This design was run with a modified .lib file in place of the original IHP SG13G2 PDK's. Gate delays, capacitances and power were changed (see the excerpt below), so these are not the results of the original IHP SG13G2. The PDK's .lef, .gds and wire RC files are unchanged.

`config.mk`:
```
export PLATFORM = ihp-sg13g2
export DESIGN_NAME = fetch_pc_seq_flat
export DESIGN_NICKNAME = d
export VERILOG_FILES = /design/src/rtl/fetch_pc_seq_pkg.sv /design/src/rtl/fetch_pc_seq_if.sv /design/src/rtl/fetch_pc_seq_adder.sv /design/src/rtl/fetch_pc_seq.sv /design/src/flat_wrapper.sv
export SDC_FILE = /design/constraint.sdc
export NUM_CORES = 1
export LEC_CHECK = 0
export ABC_AREA = 1
export BUFFER_PORTS_ARGS = -buffer_cell sg13g2_buf_2
export CAP_MARGIN = 10
export CORE_MARGIN = 35
export CORE_UTILIZATION = 35
export DETAILED_ROUTE_END_ITERATION = 12
export GPL_TIMING_DRIVEN = 0
export HOLD_SLACK_MARGIN = 0.08
export LIB_FILES = /design/modified/sg13g2_stdcell_typ_1p20V_25C.lib
export SLEW_MARGIN = 40
export SYNTH_ARGS = -nofsm -noshare
export SYNTH_HDL_FRONTEND = slang
export SYNTH_SLANG_ARGS = --single-unit
```
`constraint.sdc`:
```
create_clock -name clk -period 1.57 [get_ports clk]
set_input_delay 0.2355 -clock clk [delete_from_list [all_inputs] [get_ports clk]]
set_output_delay 0.2355 -clock clk [all_outputs]
set_load 0.02 [all_outputs]
```
`src/rtl/fetch_pc_seq_pkg.sv`:
```
// Shared types and constants for the instruction-fetch sequencer.
package fetch_pc_seq_pkg;

    localparam int unsigned XLEN        = 32;
    localparam int unsigned INSTR_BYTES = 4;
    localparam int unsigned OFFSET_W    = 16;
    localparam int unsigned JIDX_W      = 26;

    localparam logic [XLEN-1:0] DEFAULT_RESET_PC = 32'h0000_0000;

    typedef enum logic [1:0] {
        FETCH = 2'd0,
        ISSUE = 2'd1,
        INC   = 2'd2,
        BR    = 2'd3
    } state_t;

    // Control-flow decision captured from the decoder when it accepts an instruction.
    typedef struct packed {
        logic                br_take;
        logic [OFFSET_W-1:0] br_offset;
        logic                jmp;
        logic [JIDX_W-1:0]   jmp_index;
    } flow_t;

    // Sign-extended word offset converted to a byte displacement.
    function automatic logic [XLEN-1:0] br_disp(input logic [OFFSET_W-1:0] off);
        return {{(XLEN-OFFSET_W-2){off[OFFSET_W-1]}}, off, 2'b00};
    endfunction

endpackage

```
`src/rtl/fetch_pc_seq_if.sv`:
```
// Fetch/issue bus between the sequencer, instruction memory and the decoder.
interface fetch_pc_seq_if;
    import fetch_pc_seq_pkg::*;

    logic                imem_req;
    logic [XLEN-1:0]     imem_addr;
    logic                imem_ack;
    logic [XLEN-1:0]     imem_rdata;
    logic                instr_valid;
    logic                instr_ready;
    logic [XLEN-1:0]     instr_out;
    logic [XLEN-1:0]     instr_pc;
    logic                br_take;
    logic [OFFSET_W-1:0] br_offset;
    logic                jmp;
    logic [JIDX_W-1:0]   jmp_index;
    logic                redirect;
    logic [XLEN-1:0]     redirect_pc;
    logic                pc_wrap;

    modport master (
        output imem_req, imem_addr, instr_valid, instr_out, instr_pc, pc_wrap,
        input  imem_ack, imem_rdata, instr_ready, br_take, br_offset, jmp, jmp_index,
               redirect, redirect_pc
    );

    modport slave (
        input  imem_req, imem_addr, instr_valid, instr_out, instr_pc, pc_wrap,
        output imem_ack, imem_rdata, instr_ready, br_take, br_offset, jmp, jmp_index,
               redirect, redirect_pc
    );

endinterface

```
`src/rtl/fetch_pc_seq_adder.sv`:
```
// Combinational 32-bit adder shared by PC increment and branch-target computation.
module pc_adder32
    import fetch_pc_seq_pkg::*;
(
    input  logic [XLEN-1:0] a,
    input  logic [XLEN-1:0] b,
    output logic [XLEN-1:0] s,
    output logic            carry,
    output logic            ovf,
    output logic            zero
);

    always_comb begin
        {carry, s} = (XLEN+1)'(a) + (XLEN+1)'(b);
        ovf        = (a[XLEN-1] == b[XLEN-1]) && (s[XLEN-1] != a[XLEN-1]);
        zero       = (s == '0);
    end

endmodule

```
`src/rtl/fetch_pc_seq.sv`:
```
// Instruction-fetch sequencer: owns the PC, runs the imem handshake and issues
// instructions to decode, sharing one adder between PC+4 and branch targets.
module fetch_pc_seq
    import fetch_pc_seq_pkg::*;
#(
    parameter logic [XLEN-1:0] RESET_PC = DEFAULT_RESET_PC
) (
    input  logic           clk,
    input  logic           rst_n,
    fetch_pc_seq_if.master bus
);

    state_t          state, state_nx;
    logic [XLEN-1:0] pc, pc_nx;
    logic [XLEN-1:0] pend_pc, pend_pc_nx;
    logic [XLEN-1:0] instr_out, instr_out_nx;
    logic [XLEN-1:0] instr_pc, instr_pc_nx;
    logic            pend, pend_nx;
    logic            req, req_nx;
    logic            valid, valid_nx;
    logic            wrap, wrap_nx;
    flow_t           flow, flow_nx;

    logic [XLEN-1:0] add_b, add_s;
    logic            add_ovf, unused_carry, unused_zero;

    // Operand B is the branch displacement in BR, otherwise one instruction.
    assign add_b = (state == BR) ? br_disp(flow.br_offset) : XLEN'(INSTR_BYTES);

    pc_adder32 u_adder (
        .a     (pc),
        .b     (add_b),
        .s     (add_s),
        .carry (unused_carry),
        .ovf   (add_ovf),
        .zero  (unused_zero)
    );

    always_comb begin
        state_nx     = state;
        pc_nx        = pc;
        pend_nx      = pend;
        pend_pc_nx   = pend_pc;
        flow_nx      = flow;
        req_nx       = req;
        valid_nx     = valid;
        instr_out_nx = instr_out;
        instr_pc_nx  = instr_pc;
        wrap_nx      = 1'b0;

        // Outside FETCH a redirect aborts whatever is in flight.
        if (state != FETCH && bus.redirect) begin
            pc_nx    = bus.redirect_pc;
            valid_nx = 1'b0;
            req_nx   = 1'b1;
            state_nx = FETCH;
        end else begin
            case (state)
                FETCH: begin
                    if (!req) begin
                        req_nx = 1'b1;
                        if (bus.redirect) pc_nx = bus.redirect_pc;
                    end else if (bus.imem_ack) begin
                        req_nx  = 1'b0;
                        pend_nx = 1'b0;
                        if (bus.redirect) begin
                            pc_nx = bus.redirect_pc;
                        end else if (pend) begin
                            pc_nx = pend_pc;
                        end else begin
                            instr_out_nx = bus.imem_rdata;
                            instr_pc_nx  = pc;
                            valid_nx     = 1'b1;
                            state_nx     = ISSUE;
                        end
                    end else if (bus.redirect) begin
                        // Request already on the bus: remember target until ack.
                        pend_nx    = 1'b1;
                        pend_pc_nx = bus.redirect_pc;
                    end
                end
                ISSUE: begin
                    if (bus.instr_ready) begin
                        flow_nx  = '{br_take:   bus.br_take,
                                     br_offset: bus.br_offset,
                                     jmp:       bus.jmp,
                                     jmp_index: bus.jmp_index};
                        valid_nx = 1'b0;
                        state_nx = INC;
                    end
                end
                INC: begin
                    pc_nx = add_s;
                    if (flow.jmp) begin
                        pc_nx    = {add_s[XLEN-1:XLEN-4], flow.jmp_index, 2'b00};
                        req_nx   = 1'b1;
                        state_nx = FETCH;
                    end else if (flow.br_take) begin
                        state_nx = BR;
                    end else begin
                        req_nx   = 1'b1;
                        state_nx = FETCH;
                    end
                end
                BR: begin
                    pc_nx    = add_s;
                    wrap_nx  = add_ovf;
                    req_nx   = 1'b1;
                    state_nx = FETCH;
                end
                default: state_nx = FETCH;
            endcase
        end
    end

    always_ff @(posedge clk or negedge rst_n) begin
        if (!rst_n) begin
            state     <= FETCH;
            pc        <= RESET_PC;
            pend      <= 1'b0;
            pend_pc   <= '0;
            flow      <= '0;
            req       <= 1'b0;
            valid     <= 1'b0;
            instr_out <= '0;
            instr_pc  <= '0;
            wrap      <= 1'b0;
        end else begin
            state     <= state_nx;
            pc        <= pc_nx;
            pend      <= pend_nx;
            pend_pc   <= pend_pc_nx;
            flow      <= flow_nx;
            req       <= req_nx;
            valid     <= valid_nx;
            instr_out <= instr_out_nx;
            instr_pc  <= instr_pc_nx;
            wrap      <= wrap_nx;
        end
    end

    assign bus.imem_req    = req;
    assign bus.imem_addr   = pc;
    assign bus.instr_valid = valid;
    assign bus.instr_out   = instr_out;
    assign bus.instr_pc    = instr_pc;
    assign bus.pc_wrap     = wrap;

endmodule

```
`src/flat_wrapper.sv`:
```
// flat-port wrapper written by rule: the top's interface ports become plain ports
module fetch_pc_seq_flat import fetch_pc_seq_pkg::*;
#(
    parameter logic [XLEN-1:0] RESET_PC = DEFAULT_RESET_PC
)
  (clk, rst_n, bus_imem_req, bus_imem_addr, bus_instr_valid, bus_instr_out, bus_instr_pc, bus_pc_wrap, bus_imem_ack, bus_imem_rdata, bus_instr_ready, bus_br_take, bus_br_offset, bus_jmp, bus_jmp_index, bus_redirect, bus_redirect_pc);
  fetch_pc_seq_if bus_i ();
  input  logic clk;
  input  logic rst_n;
  output wire logic [$bits(bus_i.imem_req)-1:0] bus_imem_req;
  output wire logic [$bits(bus_i.imem_addr)-1:0] bus_imem_addr;
  output wire logic [$bits(bus_i.instr_valid)-1:0] bus_instr_valid;
  output wire logic [$bits(bus_i.instr_out)-1:0] bus_instr_out;
  output wire logic [$bits(bus_i.instr_pc)-1:0] bus_instr_pc;
  output wire logic [$bits(bus_i.pc_wrap)-1:0] bus_pc_wrap;
  input wire logic [$bits(bus_i.imem_ack)-1:0] bus_imem_ack;
  input wire logic [$bits(bus_i.imem_rdata)-1:0] bus_imem_rdata;
  input wire logic [$bits(bus_i.instr_ready)-1:0] bus_instr_ready;
  input wire logic [$bits(bus_i.br_take)-1:0] bus_br_take;
  input wire logic [$bits(bus_i.br_offset)-1:0] bus_br_offset;
  input wire logic [$bits(bus_i.jmp)-1:0] bus_jmp;
  input wire logic [$bits(bus_i.jmp_index)-1:0] bus_jmp_index;
  input wire logic [$bits(bus_i.redirect)-1:0] bus_redirect;
  input wire logic [$bits(bus_i.redirect_pc)-1:0] bus_redirect_pc;
  assign bus_imem_req = bus_i.imem_req;
  assign bus_imem_addr = bus_i.imem_addr;
  assign bus_instr_valid = bus_i.instr_valid;
  assign bus_instr_out = bus_i.instr_out;
  assign bus_instr_pc = bus_i.instr_pc;
  assign bus_pc_wrap = bus_i.pc_wrap;
  assign bus_i.imem_ack = bus_imem_ack;
  assign bus_i.imem_rdata = bus_imem_rdata;
  assign bus_i.instr_ready = bus_instr_ready;
  assign bus_i.br_take = bus_br_take;
  assign bus_i.br_offset = bus_br_offset;
  assign bus_i.jmp = bus_jmp;
  assign bus_i.jmp_index = bus_jmp_index;
  assign bus_i.redirect = bus_redirect;
  assign bus_i.redirect_pc = bus_redirect_pc;
  fetch_pc_seq #(.RESET_PC(RESET_PC)) u_core (.clk(clk), .rst_n(rst_n), .bus(bus_i));
endmodule
```
`ihp-sg13g2_excerpts/config.mk`:
```
# From ihp-sg13g2/config.mk (excerpt)
# A value set with ?= is a default, which the design's own settings replace.
export DONT_USE_CELLS += \
sg13g2_lgcp_1 \
sg13g2_sighold \
sg13g2_slgcp_1 \
sg13g2_dfrbp_2
export MIN_ROUTING_LAYER    ?= Metal2
export MAX_ROUTING_LAYER    ?= Metal5
```
`ihp-sg13g2_excerpts/tech.lef`:
```
# From ihp-sg13g2/lef/sg13g2_tech.lef (excerpt)
LAYER Metal2
  TYPE ROUTING ;
  DIRECTION VERTICAL ;
  PITCH 0.48 ;
  WIDTH 0.20 ;
END Metal2
LAYER Metal3
  TYPE ROUTING ;
  DIRECTION HORIZONTAL ;
  PITCH 0.42 ;
  WIDTH 0.20 ;
END Metal3
LAYER Metal4
  TYPE ROUTING ;
  DIRECTION VERTICAL ;
  PITCH 0.48 ;
  WIDTH 0.20 ;
END Metal4
LAYER Metal5
  TYPE ROUTING ;
  DIRECTION HORIZONTAL ;
  PITCH 0.42 ;
  WIDTH 0.20 ;
END Metal5
# From ihp-sg13g2/lef/sg13g2_stdcell.lef (excerpt)
SITE CoreSite
  CLASS CORE ;
  SIZE 0.48 BY 3.78 ;
END CoreSite
```
`ihp-sg13g2_excerpts/setRC.tcl`:
```
# From ihp-sg13g2/setRC.tcl (excerpt)
# Resistance in kohm and capacitance in pF, per um of wire. Final timing uses extracted values instead.
set_layer_rc -layer Metal2 -resistance 2.53519E-03 -capacitance 1.69121E-04
set_layer_rc -layer Metal3 -resistance 1.54329E-03 -capacitance 1.82832E-04
set_layer_rc -layer Metal4 -resistance 6.31424E-04 -capacitance 1.66454E-04
set_layer_rc -layer Metal5 -resistance 6.84051E-04 -capacitance 8.57431E-05
set_wire_rc -signal -resistance 2.07259E-03 -capacitance 1.73072E-04
set_wire_rc -clock -resistance 2.48603E-03 -capacitance 1.44812E-04
```
`ihp-sg13g2_excerpts/modified/cells.lib`:
```
/* Modified .lib (not the original IHP SG13G2 values) */
/* An excerpt, not the whole library; the values are the modified ones that the flow read. It holds,
   for a selection of cell families, the type with the most instances after synthesis (run 1). Some
   cells of the worst setup path after synthesis (run 1) are included. Some of that path's arcs have
   their delay table, with only the index points near the path's slews and loads. The other tables
   are samples, cut to their first index points. Everything else is left out. */
/* /design/modified/sg13g2_stdcell_typ_1p20V_25C.lib (modified) */
library (sg13g2_stdcell_typ_1p20V_25C) {
  delay_model : table_lookup;
  capacitive_load_unit (1,pf);
  leakage_power_unit : "1pW";
  time_unit : "1ns";
  voltage_unit : "1V";
  nom_voltage : 1.2;
  power_lut_template (POWER_7x7ds1) {
    variable_1 : input_transition_time;
    variable_2 : total_output_net_capacitance;
  }
  lu_table_template (TIMING_DELAY_7x7ds1) {
    variable_1 : input_net_transition;
    variable_2 : total_output_net_capacitance;
  }
  power_lut_template (passive_POWER_7x1ds1) {
    variable_1 : input_transition_time;
  }
  cell (sg13g2_a21oi_1) {
    area : 9.072;
    cell_leakage_power : 207.203;
    pin (Y) {
      direction : "output";
      function : "!((A1*A2)+B1)";
      max_capacitance : 0.3;
      timing () {
        related_pin : "A1";
        timing_sense : negative_unate;
        timing_type : combinational;
        cell_rise (TIMING_DELAY_7x7ds1) {
          index_1 ("0.0186, 0.0966");
          index_2 ("0.001, 0.0234, 0.039");
          values ( \
            "0.0450338, 0.171555, 0.257987", \
            "0.0697419, 0.202716, 0.289554" \
          );
        }
      }
    }
    pin (A1) {
      direction : "input";
      capacitance : 0.00289336;
    }
    pin (A2) {
      direction : "input";
      capacitance : 0.00292751;
    }
    pin (B1) {
      direction : "input";
      capacitance : 0.00276316;
    }
  }
  cell (sg13g2_and3_1) {
    area : 12.7008;
    cell_leakage_power : 155.462;
    pin (X) {
      direction : "output";
      function : "(A*B*C)";
      max_capacitance : 0.3;
      timing () {
        related_pin : "A";
        timing_sense : positive_unate;
        timing_type : combinational;
        cell_rise (TIMING_DELAY_7x7ds1) {
          index_1 ("0.0186, 0.0966, 0.174");
          index_2 ("0.001, 0.0234");
          values ( \
            "0.0728193, 0.134061", \
            "0.098577, 0.160233", \
            "0.117328, 0.180227" \
          );
        }
      }
    }
    pin (A) {
      direction : "input";
      capacitance : 0.00233286;
    }
    pin (B) {
      direction : "input";
      capacitance : 0.00231326;
    }
    pin (C) {
      direction : "input";
      capacitance : 0.00232068;
    }
  }
  cell (sg13g2_buf_1) {
    area : 7.2576;
    cell_leakage_power : 175.404;
    pin (X) {
      direction : "output";
      function : "A";
      max_capacitance : 0.3;
    }
    pin (A) {
      direction : "input";
      capacitance : 0.00212759;
    }
  }
  cell (sg13g2_buf_8) {
    area : 23.5872;
    pin (X) {
      direction : "output";
      function : "A";
      max_capacitance : 2.4;
      timing () {
        related_pin : "A";
        timing_sense : positive_unate;
        timing_type : combinational;
        cell_rise (TIMING_DELAY_7x7ds1) {
          index_1 ("0.0186, 0.0966, 0.174");
          index_2 ("0.001, 0.1872");
          values ( \
            "0.0469311, 0.108117", \
            "0.0786899, 0.140864", \
            "0.0993518, 0.163175" \
          );
        }
      }
    }
    pin (A) {
      direction : "input";
      capacitance : 0.00805183;
    }
  }
  cell (sg13g2_dfrbpq_1) {
    area : 48.9888;
    cell_leakage_power : 694.302;
    pin (Q) {
      direction : "output";
      function : "IQ";
      max_capacitance : 0.3;
      timing () {
        related_pin : "CLK";
        timing_sense : non_unate;
        timing_type : rising_edge;
        cell_rise (TIMING_DELAY_7x7ds1) {
          index_1 ("0.0186, 0.0966");
          index_2 ("0.001, 0.0234");
          values ( \
            "0.109418, 0.155089", \
            "0.135718, 0.181791" \
          );
        }
      }
    }
    pin (CLK) {
      direction : "input";
      capacitance : 0.00254811;
      internal_power () {
        rise_power (passive_POWER_7x1ds1) {
          index_1 ("0.0186, 0.0966, 0.174");
          values ( \
            "0.00983165, 0.00948784, 0.00951134" \
          );
        }
      }
    }
    pin (D) {
      direction : "input";
      capacitance : 0.00130605;
    }
    pin (RESET_B) {
      direction : "input";
      capacitance : 0.00467973;
    }
    ff (IQ,IQN) {
      clear : "RESET_B'";
      clocked_on : "CLK";
      next_state : "D";
    }
  }
  cell (sg13g2_inv_1) {
    area : 5.4432;
    cell_leakage_power : 103.955;
    pin (Y) {
      direction : "output";
      function : "!(A)";
      max_capacitance : 0.3;
    }
    pin (A) {
      direction : "input";
      capacitance : 0.00249468;
    }
  }
  cell (sg13g2_inv_2) {
    area : 7.2576;
    pin (Y) {
      direction : "output";
      function : "!(A)";
      max_capacitance : 0.6;
      timing () {
        related_pin : "A";
        timing_sense : negative_unate;
        timing_type : combinational;
        cell_fall (TIMING_DELAY_7x7ds1) {
          index_1 ("0.0186, 0.0966");
          index_2 ("0.001, 0.0468");
          values ( \
            "0.0138422, 0.0573335", \
            "0.0273745, 0.0937992" \
          );
        }
      }
    }
    pin (A) {
      direction : "input";
      capacitance : 0.00493715;
    }
  }
  cell (sg13g2_mux2_1) {
    area : 18.144;
    cell_leakage_power : 305.46;
    pin (X) {
      direction : "output";
      function : "(!S*A0)+(S*A1)";
      max_capacitance : 0.3;
      timing () {
        related_pin : "A0";
        timing_sense : positive_unate;
        timing_type : combinational;
        cell_rise (TIMING_DELAY_7x7ds1) {
          index_1 ("0.0186, 0.0966, 0.174");
          index_2 ("0.001, 0.0234, 0.039");
          values ( \
            "0.0738744, 0.139909, 0.181417", \
            "0.107082, 0.173428, 0.215026", \
            "0.12968, 0.196861, 0.238592" \
          );
        }
      }
      internal_power () {
        related_pin : "S";
        rise_power (POWER_7x7ds1) {
          index_1 ("0.0186, 0.0966, 0.174");
          index_2 ("0.001, 0.0234, 0.039");
          values ( \
            "0.00880447, 0.00917365, 0.00920032", \
            "0.00871587, 0.00906633, 0.00912298", \
            "0.0086856, 0.00896739, 0.00902714" \
          );
        }
      }
    }
    pin (A0) {
      direction : "input";
      capacitance : 0.00225225;
    }
    pin (A1) {
      direction : "input";
      capacitance : 0.00233653;
    }
    pin (S) {
      direction : "input";
      capacitance : 0.00409075;
    }
  }
  cell (sg13g2_nand2_1) {
    area : 7.2576;
    cell_leakage_power : 108.869;
    pin (Y) {
      direction : "output";
      function : "!(A*B)";
      max_capacitance : 0.3;
    }
    pin (A) {
      direction : "input";
      capacitance : 0.00259734;
    }
    pin (B) {
      direction : "input";
      capacitance : 0.00268031;
    }
  }
  cell (sg13g2_nand2_2) {
    area : 10.8864;
    pin (Y) {
      direction : "output";
      function : "!(A*B)";
      max_capacitance : 0.6;
      timing () {
        related_pin : "B";
        timing_sense : negative_unate;
        timing_type : combinational;
        cell_fall (TIMING_DELAY_7x7ds1) {
          index_1 ("0.0186, 0.0966");
          index_2 ("0.001, 0.0468, 0.078");
          values ( \
            "0.032869, 0.130521, 0.195683", \
            "0.0562084, 0.16675, 0.232614" \
          );
        }
      }
    }
    pin (A) {
      direction : "input";
      capacitance : 0.00503246;
    }
    pin (B) {
      direction : "input";
      capacitance : 0.00514182;
    }
  }
  cell (sg13g2_nor2_1) {
    area : 7.2576;
    cell_leakage_power : 150.092;
    pin (Y) {
      direction : "output";
      function : "!(A+B)";
      max_capacitance : 0.3;
      internal_power () {
        related_pin : "B";
        rise_power (POWER_7x7ds1) {
          index_1 ("0.0186, 0.0966");
          index_2 ("0.001, 0.0234, 0.039");
          values ( \
            "0.0015888, 0.00188597, 0.00188775", \
            "0.00152947, 0.00170581, 0.00173107" \
          );
        }
      }
    }
    pin (A) {
      direction : "input";
      capacitance : 0.00316231;
    }
    pin (B) {
      direction : "input";
      capacitance : 0.00303582;
    }
  }
  cell (sg13g2_nor3_2) {
    area : 16.3296;
    pin (Y) {
      direction : "output";
      function : "!(A+B+C)";
      max_capacitance : 0.6;
      timing () {
        related_pin : "C";
        timing_sense : negative_unate;
        timing_type : combinational;
        cell_rise (TIMING_DELAY_7x7ds1) {
          index_1 ("0.0186, 0.0966");
          index_2 ("0.001, 0.0468");
          values ( \
            "0.0305566, 0.167327", \
            "0.0458881, 0.186674" \
          );
        }
      }
    }
    pin (A) {
      direction : "input";
      capacitance : 0.00599008;
    }
    pin (B) {
      direction : "input";
      capacitance : 0.00598187;
    }
    pin (C) {
      direction : "input";
      capacitance : 0.00579472;
    }
  }
  cell (sg13g2_o21ai_1) {
    area : 9.072;
    cell_leakage_power : 144.37;
    pin (Y) {
      direction : "output";
      function : "!((A1+A2)*B1)";
      max_capacitance : 0.3;
      timing () {
        related_pin : "A1";
        timing_sense : negative_unate;
        timing_type : combinational;
        cell_rise (TIMING_DELAY_7x7ds1) {
          index_1 ("0.0186, 0.0966, 0.174");
          index_2 ("0.001, 0.0234");
          values ( \
            "0.0568153, 0.190083", \
            "0.0810461, 0.217627", \
            "0.0968014, 0.2412" \
          );
        }
      }
    }
    pin (A1) {
      direction : "input";
      capacitance : 0.00340527;
    }
    pin (A2) {
      direction : "input";
      capacitance : 0.00337401;
    }
    pin (B1) {
      direction : "input";
      capacitance : 0.00324173;
    }
  }
  cell (sg13g2_or2_1) {
    area : 9.072;
    cell_leakage_power : 118.342;
    pin (X) {
      direction : "output";
      function : "(A+B)";
      max_capacitance : 0.3;
      timing () {
        related_pin : "B";
        timing_sense : positive_unate;
        timing_type : combinational;
        cell_fall (TIMING_DELAY_7x7ds1) {
          index_1 ("0.0186, 0.0966");
          index_2 ("0.001, 0.0234");
          values ( \
            "0.0610716, 0.107064", \
            "0.0837637, 0.130371" \
          );
        }
      }
    }
    pin (A) {
      direction : "input";
      capacitance : 0.00237;
    }
    pin (B) {
      direction : "input";
      capacitance : 0.00220524;
    }
  }
  cell (sg13g2_xnor2_1) {
    area : 14.5152;
    cell_leakage_power : 354.476;
    pin (Y) {
      direction : "output";
      function : "!(A^B)";
      max_capacitance : 0.3;
      timing () {
        related_pin : "B";
        timing_sense : non_unate;
        timing_type : combinational;
        cell_rise (TIMING_DELAY_7x7ds1) {
          index_1 ("0.0186, 0.0966");
          index_2 ("0.001, 0.0234");
          values ( \
            "0.0301696, 0.115334", \
            "0.048281, 0.138383" \
          );
        }
      }
    }
    pin (A) {
      direction : "input";
      capacitance : 0.00404769;
    }
    pin (B) {
      direction : "input";
      capacitance : 0.00366358;
    }
  }
}
```
(results with the modified .lib)
== The excerpt's cells in the synthesized netlist (run 1) ==
{| class="wikitable"
|+ Cells by type
! cell type !! count !! area of all instances (um^2)
|-
| nor2_1 || 206 || 1495.1
|-
| dfrbpq_1 || 178 || 8720.0
|-
| inv_1 || 165 || 898.1
|-
| a21oi_1 || 127 || 1152.1
|-
| mux2_1 || 79 || 1433.4
|-
| buf_1 || 52 || 377.4
|-
| xnor2_1 || 35 || 508.0
|-
| o21ai_1 || 31 || 281.2
|-
| nand2_1 || 25 || 181.4
|-
| nor3_2 || 10 || 163.3
|-
| buf_8 || 3 || 70.8
|-
| and3_1 || 3 || 38.1
|-
| or2_1 || 2 || 18.1
|-
| nand2_2 || 1 || 10.9
|-
| inv_2 || 1 || 7.3
|-
| other types (14) || 191 || 1976.7
|-
| total || 1109 || 17332.0
|}

== Worst setup path after synthesis (run 1), arc by arc ==
OpenSTA, ideal clock, no wires.

* Path kind: register -> register
* Launch clock arrival: 0.0000 ns

{| class="wikitable"
|+ Arc by arc
! cell type !! timing arc !! transitions !! input slew (ns) !! fanout !! load (pF) !! cell delay (ns) !! arrival at the output (ns)
|-
| dfrbpq_1 || CLK -> Q || rise -> rise || 0.0000 || 1 || 0.0082 || 0.1178 || 0.1178
|-
| buf_8 || A -> X || rise -> rise || 0.0313 || 6 || 0.0204 || 0.0585 || 0.1763
|-
| nand2_2 || B -> Y || rise -> fall || 0.0204 || 3 || 0.0138 || 0.0609 || 0.2371
|-
| buf_8 || A -> X || fall -> fall || 0.0524 || 10 || 0.0389 || 0.0778 || 0.3149
|-
| nor2_2 || B -> Y || fall -> rise || 0.0261 || 1 || 0.0031 || 0.0261 || 0.3410
|-
| nor2_1 || B -> Y || rise -> fall || 0.0218 || 2 || 0.0054 || 0.0218 || 0.3629
|-
| or2_1 || B -> X || fall -> fall || 0.0256 || 3 || 0.0115 || 0.0848 || 0.4476
|-
| nor3_2 || A -> Y || fall -> rise || 0.0373 || 2 || 0.0062 || 0.0655 || 0.5131
|-
| nor2b_1 || A -> Y || rise -> fall || 0.0505 || 1 || 0.0057 || 0.0288 || 0.5419
|-
| nor2b_2 || A -> Y || fall -> rise || 0.0210 || 4 || 0.0154 || 0.0490 || 0.5909
|-
| nor2b_2 || A -> Y || rise -> fall || 0.0538 || 2 || 0.0086 || 0.0264 || 0.6173
|-
| nor3_2 || C -> Y || fall -> rise || 0.0206 || 2 || 0.0092 || 0.0554 || 0.6728
|-
| [13 not listed] || -- || -- || -- || -- || -- || -- || --
|-
| nor2b_2 || A -> Y || fall -> rise || 0.0218 || 1 || 0.0031 || 0.0250 || 1.1932
|-
| nor2b_1 || A -> Y || rise -> fall || 0.0213 || 2 || 0.0094 || 0.0280 || 1.2212
|-
| nor2b_2 || A -> Y || fall -> rise || 0.0289 || 1 || 0.0031 || 0.0263 || 1.2474
|-
| nor2b_1 || A -> Y || rise -> fall || 0.0218 || 2 || 0.0094 || 0.0280 || 1.2755
|-
| nor2b_2 || A -> Y || fall -> rise || 0.0284 || 2 || 0.0062 || 0.0324 || 1.3079
|-
| nor2b_1 || A -> Y || rise -> fall || 0.0299 || 2 || 0.0066 || 0.0256 || 1.3335
|-
| xnor2_1 || B -> Y || fall -> rise || 0.0230 || 1 || 0.0061 || 0.0505 || 1.3840
|-
| nor2b_2 || A -> Y || rise -> fall || 0.0538 || 1 || 0.0057 || 0.0236 || 1.4076
|-
| nor2b_2 || A -> Y || fall -> rise || 0.0188 || 1 || 0.0061 || 0.0302 || 1.4379
|-
| nor2b_2 || A -> Y || rise -> fall || 0.0294 || 1 || 0.0030 || 0.0167 || 1.4546
|-
| nor2b_1 || A -> Y || fall -> rise || 0.0154 || 1 || 0.0050 || 0.0384 || 1.4929
|-
| inv_2 || A -> Y || rise -> fall || 0.0397 || 1 || 0.0013 || 0.0178 || 1.5108
|}

* Arrival: 1.5108 ns
* Required time: 1.4901 ns
* Slack: -0.0206 ns

(results with the modified .lib)
==> impl_results.md, run 1 <==
- Finished Cell Area: 23900 sq um
- # DRC: 0
- Dpl hpwl: 43.1 mm
- Clock power share: 0.199
- Layout cell share with drive strength beyond 1: 0.239
- PwrDens: 727 nW/um^2
- #FFs+latches synth: 178
- Comb power frac: 0.294
- Worst setup EP type: register
- Root buf cell: buf_8
- Fmax: 521 MHz
- Synth Cell Area: 17300 sq um
- Core area: 48700 sq um
- Largest delay share family, worst path: simple AND/OR/NAND/NOR gates
- Crit share post-route: 1.22
- Worst path slowest cell: dfrbpq_2
- Status: finished with violations
- Setup CP Type: register to register
- Clk Latency, worst-skew pair: 300 ps
- Routed WL per cell: 33.6 um
- Total negative slack: -4850 ps
- FILL cells: 2788
- FP Rows: 58
- Register area share after synthesis: 0.503
- Final #Nets: 1732
- Routed wire length: 54.8 mm
- Hold_ws: 98.2 ps
- Max-fanout violation count: 1
- Number of global-route vias before repair: 9788
- P_sw: 0.00547 W
- P_leak: 1900 nW
- Data arrival time of the worst path: 2140 ps
- First-pass GRT wire length: 77.7 mm
- H-tree Lvls: 5
- Failing checks: fanout limit, setup timing
- Most used DFF post-synth: dfrbpq_1
- Sw Ratio: 0.314
- Synthesized Nets: 1222
- Slew @ Worst Pin: 278 ps
- GPL Wtd Cong: 0.558
- Cell internal pwr: 0.0119 W
- Final WS setup: -350 ps
- Worst Skew: 17.4 ps
- Initial antenna violation count: 0
- Post-synthesis xor/xnor area fraction: 0.0335
- Pin count of the biggest net entering global routing: 17
- Largest family of logic cells by synthesized area: simple AND/OR/NAND/NOR gates
- Crit path buffers/inverters: 6
- Die ar.: 85600 sq um
- Routed Antenna Nets: 0
- Die X-Extent: 293 um
- Max-cap violations: 0
- Mux cell area share after synthesis: 0.0827
- HP Class: primary input to register
- CTS Buffer Depth: 3
- ANT cells: 0
- Yosys cell types: 29
- Maximum net fanout on the critical path: 3
- Syn_area_per_cell: 15.6 sq um
- Simple-Gate Fraction of Synth Area: 0.199
- Die H: 293 um
- Ys Warns: 1
- Iteration-0 DRC Markers: 560
- Num Clock Sinks: 178
- IO Pins: 212
- Taps Inserted: 0
- DRT Pass-1 Iters: 5
- Port Buf Inserts: 210
- Area growth, synth to finish: 38.0%
- Dpl ws: -538 ps
- RSZ-0062 raised after global routing: true
- CP max stage delay: 140 ps
- Slew Viols, Final: 0
- Sequential share of power: 0.507
- Startpoint Class: register
- Final setup viols: 20
- Number of vias per cell: 5.90
- Shortest period the worst path allows: 1920 ps
- Post-synthesis compound-gate area fraction: 0.102
- Initial core utilization: 0.356
- CTS tree: built
- Clk slew on worst S/H paths: 30 ps
- Inserted Clock Buffers: 49
- Most used cell, CP: nor2b_2
- Peak supply drop: 9.50 mV
- Dpl cell area: 19900 sq um
- WP data required: 1790 ps
- Post-synthesis cell count: 1109
- Tot GR Track Use: 0.0818
- Grt total ovfl: 0
- Vias: 9622
- Hold Fails Final Rpt: 0
- Slew HR: 0.889
metrics by stage:
stage | utilization | cells | power, W
3_3_place_gp | 0.395 | 1319 | 0.0134
4_1_cts | 0.478 | 1604 | 0.0173
3_5_place_dp | 0.408 | 1408 | 0.0136
2_1_floorplan | - | 1109 | 0.0115
5_1_grt | 0.491 | 1631 | 0.0184
6_report | 0.491 | 1631 | 0.0174
metal layers:
| layer | vias up | GRT usage | wire length (um) |
|---|---|---|---|
| Metal2 | 4481 | 0.194 | 27200 |
| Metal4 | 2 | 0.00342 | 2490 |
| Metal5 | - | 0 | 46 |
| Metal1 | 4799 | - | - |
| Metal3 | 340 | 0.135 | 25100 |
worst reg2reg max path: cells and delay by family (launching register included):
kind	cells	stage delay (ps)
AO/OA/AOI/OAI	2	140
XOR/XNOR	1	70
buffers and inverters	6	330
flip-flops	1	140
AND/OR/NAND/NOR	23	1140
flip-flops by register name (all words and copies together) (netlist names):
register	flops
u_core.bus.instr_out	32
u_core.bus.instr_valid	1
u_core.bus.instr_pc	32
u_core.flow	44
u_core.pend	1
u_core.bus.pc_wrap	1
u_core.pend_pc	32
u_core.bus.imem_addr	32
u_core.state	2
u_core.bus.imem_req	1
cells in the mapped netlist, types with 10 or more instances:
library cell | instances | share of area
inv_1 | 165 | 0.052
nor4_1 | 24 | 0.015
nor2b_2 | 22 | 0.016
a22oi_1 | 26 | 0.016
nor2b_1 | 37 | 0.019
nor2_1 | 206 | 0.086
nor3_2 | 10 | 0.0094
o21ai_1 | 31 | 0.016
mux2_1 | 79 | 0.083
xnor2_1 | 35 | 0.029
nor3_1 | 57 | 0.030
buf_1 | 52 | 0.022
dfrbpq_1 | 178 | 0.50
a21oi_1 | 127 | 0.066
nand2_1 | 25 | 0.010
worst paths after layout:
check | from | end | slack [ps] | cells past startpoint
hold / removal | bus_redirect_pc[17] | u_core.pend_pc[17] | 100 | 3
max in group asynchronous | rst_n | u_core.bus.imem_addr[22] | 600 | 6
setup / recovery | u_core.state[1] | u_core.bus.imem_addr[25] | -350 | 32
hold reg to reg | u_core.bus.instr_pc[13] | u_core.bus.instr_pc[13] | 210 | 2
min in group asynchronous | rst_n | u_core.flow[8] | 330 | 3
setup reg to reg | u_core.state[1] | u_core.bus.imem_addr[25] | -350 | 32
logic make-up (layout without fill, tap and decap cells):
logic type,after synthesis,in the layout
DFF,178,178
xor gates and xnor gates,40,40
and+or+nand+nor,401,401
AOI/OAI and AO/OA,188,188
muxes,79,79
buffers and inverters,223,745
placed cells by master (no fill, tap or decap):
cell type        n
a21oi_1        121
a21oi_2          6
a221oi_1         4
a22oi_1         26
and2_1           2
and3_1           3
buf_1          177
buf_16          17
buf_2          234
buf_4           11
buf_8           39
dfrbpq_1       176
dfrbpq_2         2
dlygate4sd3_1   87
inv_1          177
inv_2            3
mux2_1          79
nand2_1         24
nand2_2          2
nand2b_1         1
nand3_1          5
nand3b_1         2
nand4_1          1
nor2_1         194
nor2_2          15
nor2b_1         30
nor2b_2         29
nor3_1          47
nor3_2          20
nor4_1          12
nor4_2          12
o21ai_1         31
or2_1            2
xnor2_1         35
xor2_1           5
power groups by stage:
stage          clock (W)  combinational (W)  sequential (W)
6_report         0.00346            0.00511         0.00881
5_1_grt          0.00370            0.00568         0.00899
4_1_cts          0.00350            0.00501         0.00882
3_5_place_dp           0            0.00473         0.00883
3_3_place_gp           0            0.00457         0.00880
2_1_floorplan          0            0.00221         0.00925
layout make-up:
cell class	count	area (sq um)	share of cell area
repair buffers	461	4730	0.198
clock buffers	49	1500	0.0629
clock inverters	14	76.2	0.00318
inverters	166	909	0.0380
flip-flops and latches	178	8720	0.365
plain buffers	55	448	0.0187
multi-input cells	708	7540	0.315
what timing repair did:
item,in CTS,in global routing
hold endpoints to repair,71,16
setup endpoints to repair,48,82
pin swaps,15,27
setup buffers,66,33
resized for setup,41,68
hold buffers,71,16
Power figures use the tool's default switching activity.
==> run 2, diff against run 1 <==
--- a/config.mk
+++ b/config.mk
@@ -5,7 +5,7 @@
 export SDC_FILE = /design/constraint.sdc
 export NUM_CORES = 1
 export LEC_CHECK = 0
-export ABC_AREA = 1
+export ABC_AREA = 0
 export BUFFER_PORTS_ARGS = -buffer_cell sg13g2_buf_2
 export CAP_MARGIN = 10
 export CORE_MARGIN = 35
(results with the modified .lib)
==> impl_results.md, run 2 <==
- Tot GR Track Use: 0.0834 (+0.00160)
- Pin count of the biggest net entering global routing: 17 (unchanged)
- Root buf cell: buf_8
- Final WS setup: -263 ps (+86.7 ps)
- Port Buf Inserts: 211 (+0.48%)
- Final setup viols: 21 (+5.0%)
- Most instantiated cells after synthesis: dfrbpq_1, mux2_1, o21ai_1, buf_1, nand2_1
- Leading area contributor after synthesis: dfrbpq_1
- Finished Core Util: 0.482 (-0.00936)
- Top-area cell type share of the netlist area: 0.486 (-0.0170)
- Worst setup EP type: register
- Initial antenna violation count: 0 (unchanged)
- Number of global-route vias before repair: 10.2k (+4.6%)
- Inserted Clock Buffers: 49 (unchanged)
- ANT cells: 0 (unchanged)
- Slew Viols, Final: 0 (unchanged)
- Grt Metal4 use: 0.00643 (+0.00300)
- H-tree Lvls: 5 (unchanged)
- WP data required: 1790 ps (about the same)
- Clk slew on worst S/H paths: 30 ps (about the same)
- Data arrival time of the worst path: 2050 ps (-90 ps)
- Grt total ovfl: 0 (unchanged)
- Initial core utilization: 0.356 (about the same)
- Maximum net fanout on the critical path: 7 (+4)
- Ys Warns: 1 (unchanged)
- Syn_area_per_cell: 17.1 sq um (+9.4%)
- Layer with the highest usage: Metal2
- #FFs+latches synth: 178 (unchanged)
- IO Pins: 212 (unchanged)
- Register area share after synthesis: 0.486 (-0.0170)
- Iteration-0 DRC Markers: 819 (+46%)
- Slew @ Worst Pin: 370 ps (+92.2 ps)
- Ranking of synthesized cells by area: dfrbpq_1, mux2_1, o21ai_1, buf_1, nand2_1
- CTS Buffer Depth: 3 (unchanged)
- FP Rows: 59 (+1.7%)
- FILL cells: 2890 (+3.7%)
- DRT Pass-1 Iters: 5 (unchanged)
- Status: finished with violations
- Setup CP Type: register to register
- Number of vias per cell: 6.54 (+11%)
- Most common cell after layout, fill and taps aside: buf_2
- Routed wire length: 58.6 mm (+6.8%)
- Top reg by flops: u_core.flow
- Max-fanout violation count: 1 (unchanged)
- Shortest period the worst path allows: 1830 ps (-86.7 ps)
- Slew HR: 0.852 (-0.0368)
- Failing checks: fanout limit, setup timing
- Synth Cell Area: 17900 sq um (+3.5%)
- Core area: 50400 sq um (+3.5%)
- Final #Nets: 1665 (-3.9%)
- Routed Antenna Nets: 0 (unchanged)
- P_leak: 1970 nW (+3.8%)
- Post-synthesis cell count: 1049 (-5.4%)
- Vias: 10.2k (+6.4%)
- Worst Skew: 6.61 ps (-10.8 ps)
- Num Clock Sinks: 178 (unchanged)
- PwrDens: 757 nW/um^2 (+4.2%)
- # DRC: 0 (unchanged)
- Metal3 usage: 0.134 (-0.00128)
- RSZ-0062 raised after global routing: true
- Startpoint Class: register
- Peak supply drop: 10.2 mV (+7.8%)
- Max reg flops: 44 (unchanged)
- Metal2 usage: 0.200 (+0.00533)
- Fmax: 546 MHz (+4.7%)
- Commonest non-fill, non-tap cells in the layout: buf_2, buf_1, dfrbpq_1
- Routed WL per cell: 37.4 um (+11%)
- Synthesized Nets: 1162 (-4.9%)
- Die H: 296 um (+1.3%)
- Dpl hpwl: 46.3 mm (+7.6%)
- Clk Latency, worst-skew pair: 300 ps (about the same)
- Max-cap violations: 0 (unchanged)
- Layout cell share with drive strength beyond 1: 0.220 (-0.0192)
- Crit share post-route: 1.17 (-0.0552)
- Die X-Extent: 296 um (+1.3%)
- Taps Inserted: 0 (unchanged)
- Most used DFF post-synth: dfrbpq_1
- GPL Wtd Cong: 0.529 (-5.2%)
- HP Class: primary input to register
- Die ar.: 87900 sq um (+2.7%)
- Total negative slack: -2780 ps (+2070 ps)
- Area growth, synth to finish: 35.4%
- Hold Fails Final Rpt: 0 (unchanged)
- First-pass GRT wire length: 82.1 mm (+5.7%)
- Yosys cell types: 32 (+10%)
- CTS tree: built
- Top-count cell post-synth: dfrbpq_1
-- run 2: cell types whose count changed after synthesis, sizes merged, moves of 52 or more --
cell and change:
mux2 +60, nor2 -149, nor2b -52, nand2 +63, inv -125, a21oi -61
o21ai +80
-- run 2: layout make-up --
type,count,area [sq um],share of cell area
buffer,91,731,0.0301
clock buffer,49,1500,0.0619
clock inverter,14,76.2,0.00314
inverter,41,229,0.00941
multi-input combinational,729,8310,0.342
sequential,178,8720,0.359
timing repair buffer,462,4710,0.194
-- run 2: timing repair --
action	CTS	global route
setup buffers	55	30
gates resized for setup	49	44
pin swaps	49	45
endpoints found under the setup margin	88	72
endpoints found under the hold margin	58	21
hold buffers	57	20
-- run 2: power breakdown --
part | total [W] | internal (W) | switching (W)
sequential | 0.00881 | 0.00800 | 0.000805
combinational | 0.00604 | 0.00228 | 0.00376
clock | 0.00353 | 0.00201 | 0.00152
-- run 2: worst paths after layout --
| path | start | endpoint | slack, ps | cells after the start |
|---|---|---|---|---|
| setup / recovery | u_core.flow[31] | u_core.bus.imem_addr[24] | -260 | 17 |
| hold / removal | bus_jmp_index[1] | u_core.flow[1] | 100 | 2 |
| setup reg to reg | u_core.flow[31] | u_core.bus.imem_addr[24] | -260 | 17 |
| hold reg to reg | u_core.bus.instr_pc[4] | u_core.bus.instr_pc[4] | 210 | 2 |
| max in group asynchronous | rst_n | u_core.flow[20] | 560 | 6 |
| min in group asynchronous | rst_n | u_core.bus.instr_pc[19] | 340 | 3 |
-- run 2: per-layer routing --
| layer | wire length [um] | part of all wire | vias up |
|---|---|---|---|
| Metal4 | 4520 | 0.077 | 14 |
| Metal2 | 28100 | 0.48 | 4816 |
| Metal3 | 25800 | 0.44 | 526 |
| Metal5 | 123 | 0.0021 | - |
| Metal1 | - | - | 4878 |
-- run 2: kinds of logic after synthesis --
kind of cell / Yosys count / share of synthesized area
simple gates: 319 / 0.158
mux: 139 / 0.141
compound gates: 244 / 0.137
xor+xnor: 27 / 0.0218
flops: 178 / 0.486
buf+inv: 142 / 0.0570
-- run 2: worst max-delay path, stage by stage (launching register included) --
cell	delay, ps
dfrbpq_1	110
buf_1	110
a21o_1	150
a21oi_1	80
a221oi_1	120
nand4_1	160
buf_2	100
a221oi_1	140
buf_2	100
o21ai_1	50
buf_4	70
buf_8	60
buf_4	60
buf_8	60
a21oi_2	90
a22oi_1	130
or4_1	150
nand3_1	40
-- run 2: per-stage QoR --
stage / power [W] / area [sq um] / cells / hold WS (ps) / setup slack [ps]
CTS: 0.0183 / 23600 / 1519 / 81.3 / -144
floorplan: 0.0121 / 17900 / 1049 / 198 / 10.1
detailed placement: 0.0146 / 20600 / 1357 / 204 / -630
finish: 0.0184 / 24300 / 1564 / 102 / -263
global placement: 0.0143 / 19900 / 1260 / 202 / -583
global route: 0.0194 / 24300 / 1564 / 67.4 / -381
==> run 3, diff against run 2 <==
--- a/config.mk
+++ b/config.mk
@@ -10,6 +10,7 @@
 export CAP_MARGIN = 10
 export CORE_MARGIN = 35
 export CORE_UTILIZATION = 35
+export CTS_CLUSTER_DIAMETER = 100
 export DETAILED_ROUTE_END_ITERATION = 12
 export GPL_TIMING_DRIVEN = 0
 export HOLD_SLACK_MARGIN = 0.08
@@ -17,4 +18,5 @@
 export SLEW_MARGIN = 40
 export SYNTH_ARGS = -nofsm -noshare
 export SYNTH_HDL_FRONTEND = slang
+export SYNTH_HIERARCHICAL = 1
 export SYNTH_SLANG_ARGS = --single-unit
(results with the modified .lib)
==> impl_results.md, run 3 <==
- Shortest period the worst path allows: 2090 ps (+259 ps)
- Hold Path Depth: 2 (unchanged)
- Cell count of the worst reg-to-reg path: 20 (+3)
- FF-to-FF Start: u_core/state[1]
- Max-fanout violation count: 1 (unchanged)
- Vias: 9331 (-8.8%)
- Area of the multi-input gates: 8680 sq um (+4.5%)
- Synth Cell Area: 18300 sq um (+1.8%)
- Failing checks: fanout limit, setup timing
- Startpoint Class: register
- Routed WL per cell: 37.2 um (-0.58%)
- WP data required: 1790 ps (about the same)
- Clk slew on worst S/H paths: 30 ps (about the same)
- Worst setup EP type: register
- Slew HR: 0.881 (+0.0288)
- PwrDens: 772 nW/um^2 (+2.0%)
- Total negative slack: -8960 ps (-6180 ps)
- Data arrival time of the worst path: 2310 ps (+260 ps)
- ANT cells: 0 (unchanged)
- # DRC: 0 (unchanged)
- H-tree Lvls: 5 (unchanged)
- Final setup viols: 26 (+24%)
- Ys Warns: 5 (+4)
- Worst Skew: 6.17 ps (-0.446 ps)
- Finished Core Util: 0.480 (-0.00166)
- Layout cell share with drive strength beyond 1: 0.262 (+0.0417)
- Max-cap violations: 0 (unchanged)
- Die ar.: 89000 sq um (+1.4%)
- Initial core utilization: 0.359 (+0.00328)
- FP Rows: 59 (unchanged)
- Non-Filler Instances: 1460 (-6.6%)
- Placed cell count: 1272 (-6.3%)
- Setup CP Type: register to register
- First-pass GRT wire length: 76.9 mm (-6.3%)
- Area growth, synth to finish: 33.7%
- Top reg by flops: u_core/flow
- CTS tree: built
- Dpl hpwl: 41.6 mm (-10%)
- Iteration-0 DRC Markers: 520 (-37%)
- Storage element area: 8720 sq um (unchanged)
- Final #Nets: 1561 (-6.2%)
- Most common cell after layout, fill and taps aside: buf_2
- Routed wire length: 54.4 mm (-7.2%)
- P_leak: 2010 nW (+1.9%)
- Final WS setup: -522 ps (-259 ps)
- Commonest non-fill, non-tap cells in the layout: buf_2, dfrbpq_1, mux2_1
- Die X-Extent: 298 um (+0.68%)
- Taps Inserted: 0 (unchanged)
- IO Pins: 212 (unchanged)
- Number of global-route vias before repair: 9557 (-6.6%)
- Status: finished with violations
- Fmax: 478 MHz (-12%)
- Port Buf Inserts: 210 (-0.47%)
- Inserted Clock Buffers: 49 (unchanged)
- Clk Latency, worst-skew pair: 300 ps (about the same)
- Max reg flops: 44 (unchanged)
- RSZ-0062 raised after global routing: true
- Num Clock Sinks: 178 (unchanged)
- CTS Buffer Depth: 3 (unchanged)
- Pin count of the biggest net entering global routing: 17 (unchanged)
- Root buf cell: buf_8
- Initial antenna violation count: 0 (unchanged)
- GPL Wtd Cong: 0.558 (+5.5%)
- Slew Viols, Final: 0 (unchanged)
- Min-delay src: bus_jmp
- Slew @ Worst Pin: 298 ps (-72.3 ps)
- FILL cells: 2880 (-0.35%)
- HP Class: primary input to register
- CP startpoint: u_core/state[1]
- Die H: 298 um (+0.68%)
- Grt total ovfl: 0 (unchanged)
- Post-synthesis cell count: 967 (-7.8%)
- DRT Pass-1 Iters: 4 (-1)
- Number of vias per cell: 6.39 (-2.3%)
- Crit share post-route: 1.33 (+0.165)
- Peak supply drop: 9.03 mV (-12%)
- Routed Antenna Nets: 0 (unchanged)
- Hold Fails Final Rpt: 0 (unchanged)
- Maximum net fanout on the critical path: 4 (-3)
- Syn_area_per_cell: 18.9 sq um (+10%)
- Tot GR Track Use: 0.0768 (-0.00660)
- Core area: 50800 sq um (+0.85%)
==> run 3: area by class of cell <==
class,count,area share
timing repair buffer,432,0.178
sequential,178,0.357
clock buffer,49,0.0616
buffer,67,0.0337
multi-input combinational,680,0.356
clock inverter,14,0.00312
tie,7,0.00208
inverter,33,0.00833
==> run 3: worst max-delay path: stages, from the launching register on <==
cell	delay, ps
dfrbpq_2	140
inv_4	30
nor2_2	80
buf_1	80
and2_2	120
buf_8	80
buf_8	50
xnor2_1	110
nor3_2	130
nand4_1	150
or2_1	100
a21oi_2	150
buf_1	100
nor4_1	30
or4_1	160
a221oi_1	130
nand3b_1	110
inv_1	30
a22oi_1	70
o21ai_1	50
mux2_1	100
==> run 3: routing by layer <==
metal	GRT usage	routed length [um]	vias up
Metal3	0.133	26200	281
Metal2	0.176	26500	4472
Metal4	0.00142	1710	3
Metal1	-	-	4575
Metal5	0	18	-
==> run 3: power by group <==
group	switching (W)	internal (W)	total (W)
clock network	0.00152	0.00201	0.00353
registers	0.00106	0.00806	0.00912
logic	0.00330	0.00288	0.00619
==> run 3: repair_timing <==
item / in CTS / in global routing
resized for setup: 63 / 22
pin swaps: 65 / 46
cloned: 0 / 0
endpoints found under the setup margin: 29 / 30
setup buffers: 56 / 24
hold buffers: 59 / 4
hold endpoints to repair: 59 / 4
==> run 3: final timing paths <==
check                                           endpoint  slack, ps
worst max-delay path            u_core/bus.imem_addr[31]       -520
worst min-delay path                     u_core/flow[26]        100
worst max register to register  u_core/bus.imem_addr[31]       -520
worst min register to register               u_core/pend        230
max in group asynchronous              u_core/pend_pc[0]        510
min in group asynchronous        u_core/bus.imem_addr[5]        410
==> run 3: per-stage QoR <==
step | worst slack [ps] | hold slack, ps | area, sq um | total power, W
final | -522 | 105 | 24400 | 0.0188
after global routing | -652 | 80.7 | 24400 | 0.0198
after floorplan | -250 | 208 | 18400 | 0.0126
after detailed placement | -936 | 223 | 20900 | 0.0149
after global placement | -785 | 222 | 20300 | 0.0147
after CTS | -494 | 80.3 | 24200 | 0.0187
